File: src/rtl/mem_port_arbiter.sv
// Arbitrates the fetch and data requesters onto one single-ported, fixed-latency memory.
// Define ARB_PERF_CNT_EN to add the perf_conflict / perf_if_wait counter ports.
module mem_port_arbiter #(
  parameter int MEM_LAT    = 2,
  parameter int STARVE_MAX = 4
) (
  input  logic        clk,
  input  logic        rst,
  input  logic        if_req,
  input  logic [31:0] if_addr,
  input  logic        if_kill,
  output logic        if_gnt,
  output logic        if_rvalid,
  output logic [31:0] if_rdata,
  input  logic        d_req,
  input  logic        d_we,
  input  logic [31:0] d_addr,
  input  logic [31:0] d_wdata,
  input  logic [3:0]  d_be,
  output logic        d_gnt,
  output logic        d_rvalid,
  output logic [31:0] d_rdata,
  output logic        mem_en,
  output logic        mem_we,
  output logic [31:0] mem_addr,
  output logic [31:0] mem_wdata,
  output logic [3:0]  mem_be,
  input  logic [31:0] mem_rdata,
  output logic        busy
`ifdef ARB_PERF_CNT_EN
  ,
  output logic [31:0] perf_conflict,
  output logic [31:0] perf_if_wait
`endif
);

  localparam logic [3:0] CNT_INIT   = 4'(MEM_LAT - 1);
  localparam logic [3:0] STARVE_LIM = 4'(STARVE_MAX);

  typedef enum logic {IDLE, BUSY} state_t;
  typedef enum logic {OWN_IF, OWN_D} owner_t;

  typedef struct packed {
    logic        we;
    logic [31:0] addr;
    logic [31:0] wdata;
    logic [3:0]  be;
  } mem_req_t;

  state_t     state_q, state_d;
  owner_t     owner_q, owner_d;
  logic [3:0] cnt_q, cnt_d;
  logic [3:0] starve_q, starve_d;
  logic       st_q, st_d;            // in-flight data access is a store
  logic       kill_pend_q, kill_pend_d;

  logic       resp_cyc, issue_win, if_win, d_win;
  mem_req_t   req;

  // The response cycle doubles as an issue slot so accesses can run back-to-back.
  assign resp_cyc  = (state_q == BUSY) && (cnt_q == 4'd0);
  assign issue_win = !rst && ((state_q == IDLE) || resp_cyc);
  assign if_win    = issue_win && if_req && (!d_req || (starve_q == STARVE_LIM));
  assign d_win     = issue_win && d_req && !if_win;

  always_comb begin
    req = '0;
    if (if_win) begin
      req.addr = if_addr;
      req.be   = 4'hF;
    end else if (d_win) begin
      req.we    = d_we;
      req.addr  = d_addr;
      req.wdata = d_wdata;
      req.be    = d_be;
    end
  end

  assign if_gnt    = if_win;
  assign d_gnt     = d_win;
  assign mem_en    = if_win | d_win;
  assign mem_we    = req.we;
  assign mem_addr  = req.addr;
  assign mem_wdata = req.wdata;
  assign mem_be    = req.be;
  assign busy      = !rst && (state_q == BUSY);

  // A flushed fetch still occupies the memory; only its response is hidden.
  assign if_rvalid = !rst && resp_cyc && (owner_q == OWN_IF) && !kill_pend_q && !if_kill;
  assign d_rvalid  = !rst && resp_cyc && (owner_q == OWN_D);
  assign if_rdata  = if_rvalid ? mem_rdata : '0;
  assign d_rdata   = (d_rvalid && !st_q) ? mem_rdata : '0;

  always_comb begin
    state_d     = state_q;
    cnt_d       = cnt_q;
    owner_d     = owner_q;
    st_d        = st_q;
    kill_pend_d = kill_pend_q;
    starve_d    = starve_q;

    if ((state_q == BUSY) && (owner_q == OWN_IF) && if_kill) kill_pend_d = 1'b1;

    if ((state_q == BUSY) && (cnt_q != 4'd0)) cnt_d = cnt_q - 4'd1;
    else if (resp_cyc)                        state_d = IDLE;

    // A new issue overrides the response-cycle return to IDLE and any kill just seen.
    if (if_win || d_win) begin
      state_d     = BUSY;
      cnt_d       = CNT_INIT;
      owner_d     = if_win ? OWN_IF : OWN_D;
      st_d        = d_win && d_we;
      kill_pend_d = 1'b0;
    end

    if (if_win)
      starve_d = '0;
    else if (d_win && if_req && (starve_q != STARVE_LIM))
      starve_d = starve_q + 4'd1;
  end

  always_ff @(posedge clk) begin
    if (rst) begin
      state_q     <= IDLE;
      cnt_q       <= '0;
      starve_q    <= '0;
      owner_q     <= OWN_IF;
      st_q        <= 1'b0;
      kill_pend_q <= 1'b0;
    end else begin
      state_q     <= state_d;
      cnt_q       <= cnt_d;
      starve_q    <= starve_d;
      owner_q     <= owner_d;
      st_q        <= st_d;
      kill_pend_q <= kill_pend_d;
    end
  end

`ifdef ARB_PERF_CNT_EN
  always_ff @(posedge clk) begin
    if (rst) begin
      perf_conflict <= '0;
      perf_if_wait  <= '0;
    end else begin
      if (issue_win && if_req && d_req) perf_conflict <= perf_conflict + 32'd1;
      if (if_req && !if_gnt)            perf_if_wait  <= perf_if_wait + 32'd1;
    end
  end
`endif

endmodule
File: config.mk
export PLATFORM = asap7
export DESIGN_NAME = mem_port_arbiter
export DESIGN_NICKNAME = d
export VERILOG_FILES = /design/src/rtl/mem_port_arbiter.sv
export SDC_FILE = /design/constraint.sdc
export NUM_CORES = 1
export LEC_CHECK = 0
export ABC_AREA = 1
export BUFFER_PORTS_ARGS = -buffer_cell BUFx2_ASAP7_75t_R
export CORE_MARGIN = 2
export CORE_UTILIZATION = 39
export CORNER = WC
export DETAILED_ROUTE_END_ITERATION = 16
export HOLD_SLACK_MARGIN = 8.0
export PLACE_DENSITY = 0.84
export SLEW_MARGIN = 20
export SYNTH_ARGS = -nofsm -noshare
export SYNTH_HDL_FRONTEND = slang
export SYNTH_SLANG_ARGS = --single-unit
export TNS_END_PERCENT = 20
File: constraint.sdc
# times in ps, capacitances in fF
create_clock -name clk -period 480 [get_ports clk]
set_input_delay 24 -clock clk [delete_from_list [all_inputs] [get_ports clk]]
set_output_delay 24 -clock clk [all_outputs]
set_load 2 [all_outputs]
==> metrics.cfg, run 1 <==
[cells_and_area]
drive_gt1_share_pct = 62.50
stdcell_area_um2 = 60.00
final_util_pct = 69.56
layout.nets = 763
diodes = 0
syn_to_final_growth_pct = 70.53

[sta]
finalHoldViolations = 0
fmaxAchievable_mhz = 2099
period_needed_ps = 476.3
slew_violations = 0
fin_crit_sh_pct = 99.24
tightestPinTransition_ps = 159.7
fin_skew_ps = 5.500
slew_headroom_pct = 50.09
tns_ps = 0
final.setup.worst_slack_ps = 3.660
rsz0062_at_grt = true
setup_viol = 0

[worst_setup_path]
cp.arrival_ps = 452
crit_type = register to output pin
required_ps = 456
crit_path_frequent_cell = BUFx2
worst_path_max_delay_cell = DFFHQNx1
path_cells = NAND2x1 -> OAI21x1 -> NAND2x2 -> AOI211x1 -> BUFx2 -> BUFx4f -> AND2x2 -> BUFx2
cp-end-kind = output pin
cpPeakStageDelay_ps = 97
critPathBufInv = 3
cp_max_fo = 17
start_kind = register
cp_top_family = buffers and inverters

[status]
status = finished clean

[global_route]
first_global_vias = 4039
grt_overflow_total = 0
grt_max_degree = 42
grt_pass1_wl_um = 2108
grt_usage_pct = 8.957

[pwr]
p_seq_share_pct = 22.5
cell_internal_pwr_uw = 66.77
p_sw_uw = 45.26
pwr-share-comb_pct = 63.2
max-vdd-ir-drop_mv = 1.013
p_leak_nw = 949.0
swShare_pct = 40.06
powerDensity_nw_per_um2 = 1883
p_clk_share_pct = 14.3
p_total_uw = 113.0

[clock_tree]
clk_path_buf_depth = 2
clk_latency_ps = 62
clock_sinks = 12
numCtsBuffers = 3
cts_tree = built
htreeDepth = 1
root_buffer = BUFx2
clk_pin_slew_ps = 40

[place]
dpl_cell_area_um2 = 56.76
dp_hpwl_um = 1284
place_congestion = 0.5592
port_buffers = 276
pre_cts_slack_ps = 25.47

[logic_synthesis]
syn_area_um2 = 35.18
syn-num-nets = 476
syn_avg_cell_area_um2 = 0.1041
ys.flop_type = DFFHQNx1
yosysMostFrequentCell = INVx1
synth_seq_cells = 12
async_flop_share_pct = 0
netlist_top_cells_count = INVx1 (81), AND2x2 (67), OAI21x1 (39), NAND3x1 (36), NOR3x1 (32)
syn_inst = 338
synth_area_leaders = AND2x2 (17%), NAND3x1 (16%), NOR3x1 (15%), OAI21x1 (13%), INVx1 (10%)
synth.largest_area_cell = AND2x2
netlist-cell-type-count = 21
yosysTopAreaCellShare_pct = 16.66
seq_area_frac_synth_pct = 9.946
ys.warnings.count = 1

[floorplan]
die_area_um2 = 182.2
die_h_um = 13.50
core_area_um2 = 86.26
num_rows = 34
ios = 277
fp.dieW_um = 13.50
initial_core_util_pct = 40.79

[routing]
wl_m3_um = 565
firstDrtPassIters = 2
wire_per_inst_um = 2.127
wl_m4_um = 291
totalWireLength_um = 1472
wl_m2_um = 451
vias = 4022
ant_nets = 0
drt_iter0_markers = 47
via_per_inst = 5.812
drt_drc_violations_left = 0

[worst_hold_path]
hp-class = input pin to register

[flow_run]
maxCapViolations = 0

[path summary, 6_finish.rpt]
path | from | to | slack (ps) | depth (start not counted)
hold / removal | if_kill | kill_pend_q$_SDFFE_PP0P_ | 12 | 4
hold reg to reg | kill_pend_q$_SDFFE_PP0P_ | kill_pend_q$_SDFFE_PP0P_ | 79 | 1
setup / recovery | cnt_q[3]$_SDFFE_PP0P_ | mem_wdata[24] | 4 | 8
setup reg to reg | starve_q[2]$_SDFFE_PP0P_ | starve_q[0]$_SDFFE_PP0P_ | 83 | 7
[layout make-up]
cell class                 count  area, µm²
fill                         460      26.26
inverter                      82      3.630
multi-input combinational    220      26.46
sequential                    12      3.499
timing repair buffer         306      24.09
clock buffer                   4     0.3353
tap                           68      1.983
[logic make-up (layout without fill, tap and decap cells)]
family,after synthesis,in the layout,share of synthesized area [%]
buffers and inverters,106,392,15.33
AO/OA/AOI/OAI,55,55,18.28
XOR/XNOR,6,6,2.735
flip-flops,12,12,9.946
AND/OR/NAND/NOR,159,159,53.71
[power by group through the flow]
stage	logic (mW)	clock network (mW)	registers, mW
finish	0.0714	0.0162	0.0254
floorplan	0.0355	0	0.0263
CTS	0.0675	0.0161	0.0254
global placement	0.0648	0	0.0263
global route	0.0750	0.0172	0.0255
detailed placement	0.0658	0	0.0263
[worst register-to-register path: stages (launching register included)]
cell	delay (ps)
DFFHQNx1	79
INVx1	42
NAND2x1	26
OAI21x1	30
BUFx6f	79
INVx1	43
OAI21x1	62
NOR2x1	35
[state kept, by name, summed over array words and instances (netlist names)]
register and count:
st_q 1, starve_q 4, cnt_q 4, kill_pend_q 1, state_q 1, owner_q 1
[what timing repair did]
item / CTS / global route
setup buffers: 1 / 11
hold endpoints to repair: 2 / 0
resized for setup: 14 / 43
pin swaps: 2 / 15
hold buffers: 2 / 0
cloned: 2 / 3
setup endpoints to repair: 69 / 78
[placed cells by master (no fill, tap or decap), types with 2 or more instances in the layout]
cell type  Yosys  final
BUFx4f         0      3
DFFHQNx1      12     12
BUFx6f         0      6
XOR2x2         6      6
NOR3x1        32     32
INVx1         81     79
BUFx10         0      3
INVx2          1      3
AO22x1         4      4
BUFx12f        0      2
NAND3x1       36     36
BUFx2         21    264
OAI21x1       39     39
BUFx3          3     31
AND3x1         2      2
NOR2x1         7      6
NAND2x2        0      2
AOI21x1        7      7
AND2x2        67     67
AO21x1         3      3
NAND2x1       12     10
[through the flow]
stage | hold slack (ps) | cells
5_1_grt | 12.32 | 692
3_5_place_dp | 71.48 | 669
2_1_floorplan | 33.70 | 338
6_report | 12.10 | 692
4_1_cts | 13.39 | 678
3_3_place_gp | 69.77 | 669
[metal layers]
layer	vias up	GRT usage (%)	part of all wire, %
M2	1895	15.69	31
M1	1614	-	-
M4	153	8.759	20
M3	358	15.27	38
M6	0	0	0
M7	-	0	0
M5	2	5.100	11
Power figures use the tool's default switching activity.
==> run 2, diff against run 1 <==
CELL_PAD_IN_SITES_DETAIL_PLACEMENT = 1   (was default)
CELL_PAD_IN_SITES_GLOBAL_PLACEMENT = 1   (was default)
CORE_UTILIZATION = 25   (was 39)
HOLD_SLACK_MARGIN = default   (was 8.0)
PLACE_DENSITY = default   (was 0.84)
PLACE_DENSITY_LB_ADDON = 0.1   (was default)
==> run 2 against run 1 <==
The flow now finishes with violations (negative setup slack). Wire length up 9.3%. Largest power group unchanged. Flip-flop and latch count did not move. Clock power about the same. Register-to-register slack worse by 29 ps. Final cell count rose by 3.3%.
==> metrics.cfg, run 2 (synthesis results as in run 1) <==
[status]
failed_checks = negative setup slack
status = complete, but fails checks

[global_route]
grt_overflow_total = 0
first_global_vias = 4086
grt_usage_pct = 7.231
grt_pass1_wl_um = 2289
grt_max_degree = 42

[worst_setup_path]
cp.arrival_ps = 458
cp-end-kind = output pin
cpPeakStageDelay_ps = 91
r2r_cells = 10
r2r_slack_ps = 55
start_kind = register
crit_type = register to output pin
r2r_start = cnt_q[3]$_SDFFE_PP0P_
required_ps = 456
r2r_end = starve_q[2]$_SDFFE_PP0P_
cp_max_fo = 10
worst_path_max_delay_cell = DFFHQNx1
path_cells = NAND2x1 -> OAI21x1 -> NAND2x1 -> BUFx6f -> NOR2x2 -> BUFx6f -> NAND3x1 -> OAI21x1 -> BUFx2

[place]
place_congestion = 0.5414
dp_hpwl_um = 1407
port_buffers = 276

[floorplan]
fp.dieW_um = 15.86
initial_core_util_pct = 25.74
ios = 277
die_area_um2 = 251.6
die_h_um = 15.86
num_rows = 43
core_area_um2 = 136.7

[routing]
drt_iter0_markers = 32
ant_nets = 0
firstDrtPassIters = 3
via_per_inst = 5.587
wire_per_inst_um = 2.250
drt_drc_violations_left = 0
totalWireLength_um = 1609
vias = 3995

[sta]
slew_violations = 0
fin_crit_sh_pct = 100.5
final.setup.worst_slack_ps = -2.441
fmaxAchievable_mhz = 2073
period_needed_ps = 482.4
slew_headroom_pct = 53.45
finalHoldViolations = 0
tightestPinTransition_ps = 149.0
setup_viol = 5
holdWs_ps = 13.24
rsz0062_at_grt = true
fin_skew_ps = 2.700

[cells_and_area]
nFillCells = 1032
final_common_cell = BUFx2
layout.nets = 769
drive_gt1_share_pct = 63.12
largestRegisters = cnt_q: 4 flops, starve_q: 4 flops
syn_to_final_growth_pct = 74.80
layout_common_cells = BUFx2 (285), INVx1 (79), AND2x2 (67)
diodes = 0

[pwr]
p_total_uw = 114.5
powerDensity_nw_per_um2 = 1862
max-vdd-ir-drop_mv = 0.7601
p_leak_nw = 956.6

[clock_tree]
root_buffer = BUFx4
cts_tree = built
clk_latency_ps = 68
clk_pin_slew_ps = 24
clock_sinks = 12
htreeDepth = 1
numCtsBuffers = 3
clk_path_buf_depth = 2

[worst_hold_path]
hold_path_end = kill_pend_q$_SDFFE_PP0P_
min_from = if_kill
worst_hold_path.num_cells = 4
hp-class = input pin to register

[flow_run]
maxCapViolations = 0

==> run 2: through the flow <==
stage / setup TNS, ps / utilization [%] / setup WS [ps] / instance area (µm²) / cells
floorplan: 0 / - / 75.52 / 35.18 / 338
global placement: 0 / 42.02 / 33.53 / 57.43 / 689
detailed placement: 0 / 42.02 / 25.48 / 57.43 / 689
CTS: -2.022 / 42.74 / -2.022 / 58.41 / 699
global route: -654.9 / 45.00 / -20.58 / 61.50 / 715
finish: -5.982 / 45.00 / -2.441 / 61.50 / 715
==> run 2: worst max-delay path by stage <==
| stage | depth (start not counted) | to | from |
|---|---|---|---|
| after CTS | 8 | mem_addr[29] | cnt_q[3]$_SDFFE_PP0P_ |
| after global routing | 9 | mem_addr[29] | cnt_q[3]$_SDFFE_PP0P_ |
| final | 9 | mem_addr[4] | cnt_q[3]$_SDFFE_PP0P_ |
| after global placement | 8 | mem_we | cnt_q[2]$_SDFFE_PP0P_ |
| after floorplan | 7 | mem_addr[10] | state_q$_SDFFE_PP0P_ |
| after detailed placement | 8 | mem_we | cnt_q[2]$_SDFFE_PP0P_ |
==> run 2: timing repair <==
action,CTS,global route
cloned,0,5
endpoints found under the setup margin,71,71
hold buffers,2,0
gates resized for setup,8,37
endpoints found under the hold margin,2,0
pin swaps,0,6
setup buffers,5,11
==> run 2: report_power, final <==
part	switching, mW	leakage [nW]	total [mW]	internal (mW)
Combinational	0.0370	920	0.0732	0.0353
Clock	0.00709	4.95	0.0159	0.00878
Sequential	0.000846	31.6	0.0254	0.0245
==> run 2: critical path: cells and delay by family, from the launching register on <==
family | cells | cell delay (ps)
simple gates | 4 | 127
compound gates | 2 | 50
flops | 1 | 91
buf+inv | 3 | 118
==> run 2: layout make-up <==
| type | count | area (µm²) | area share (%) |
|---|---|---|---|
| Timing Repair Buffer | 312 | 24.68 | 40.14 |
| Clock buffer | 3 | 0.3062 | 0.4979 |
| Tap cell | 86 | 2.508 | 4.078 |
| Inverter | 82 | 3.630 | 5.903 |
| Multi-Input combinational cell | 220 | 26.87 | 43.69 |
| Sequential cell | 12 | 3.499 | 5.690 |
==> run 2: per-layer routing <==
layer | global-route usage, % | vias to the layer above | wire length, µm
M7 | 0 | - | 0
M6 | 0 | 0 | 0
M5 | 5.084 | 0 | 219
M4 | 7.045 | 135 | 318
M3 | 11.23 | 339 | 557
M2 | 13.15 | 1899 | 514
M1 | - | 1622 | -
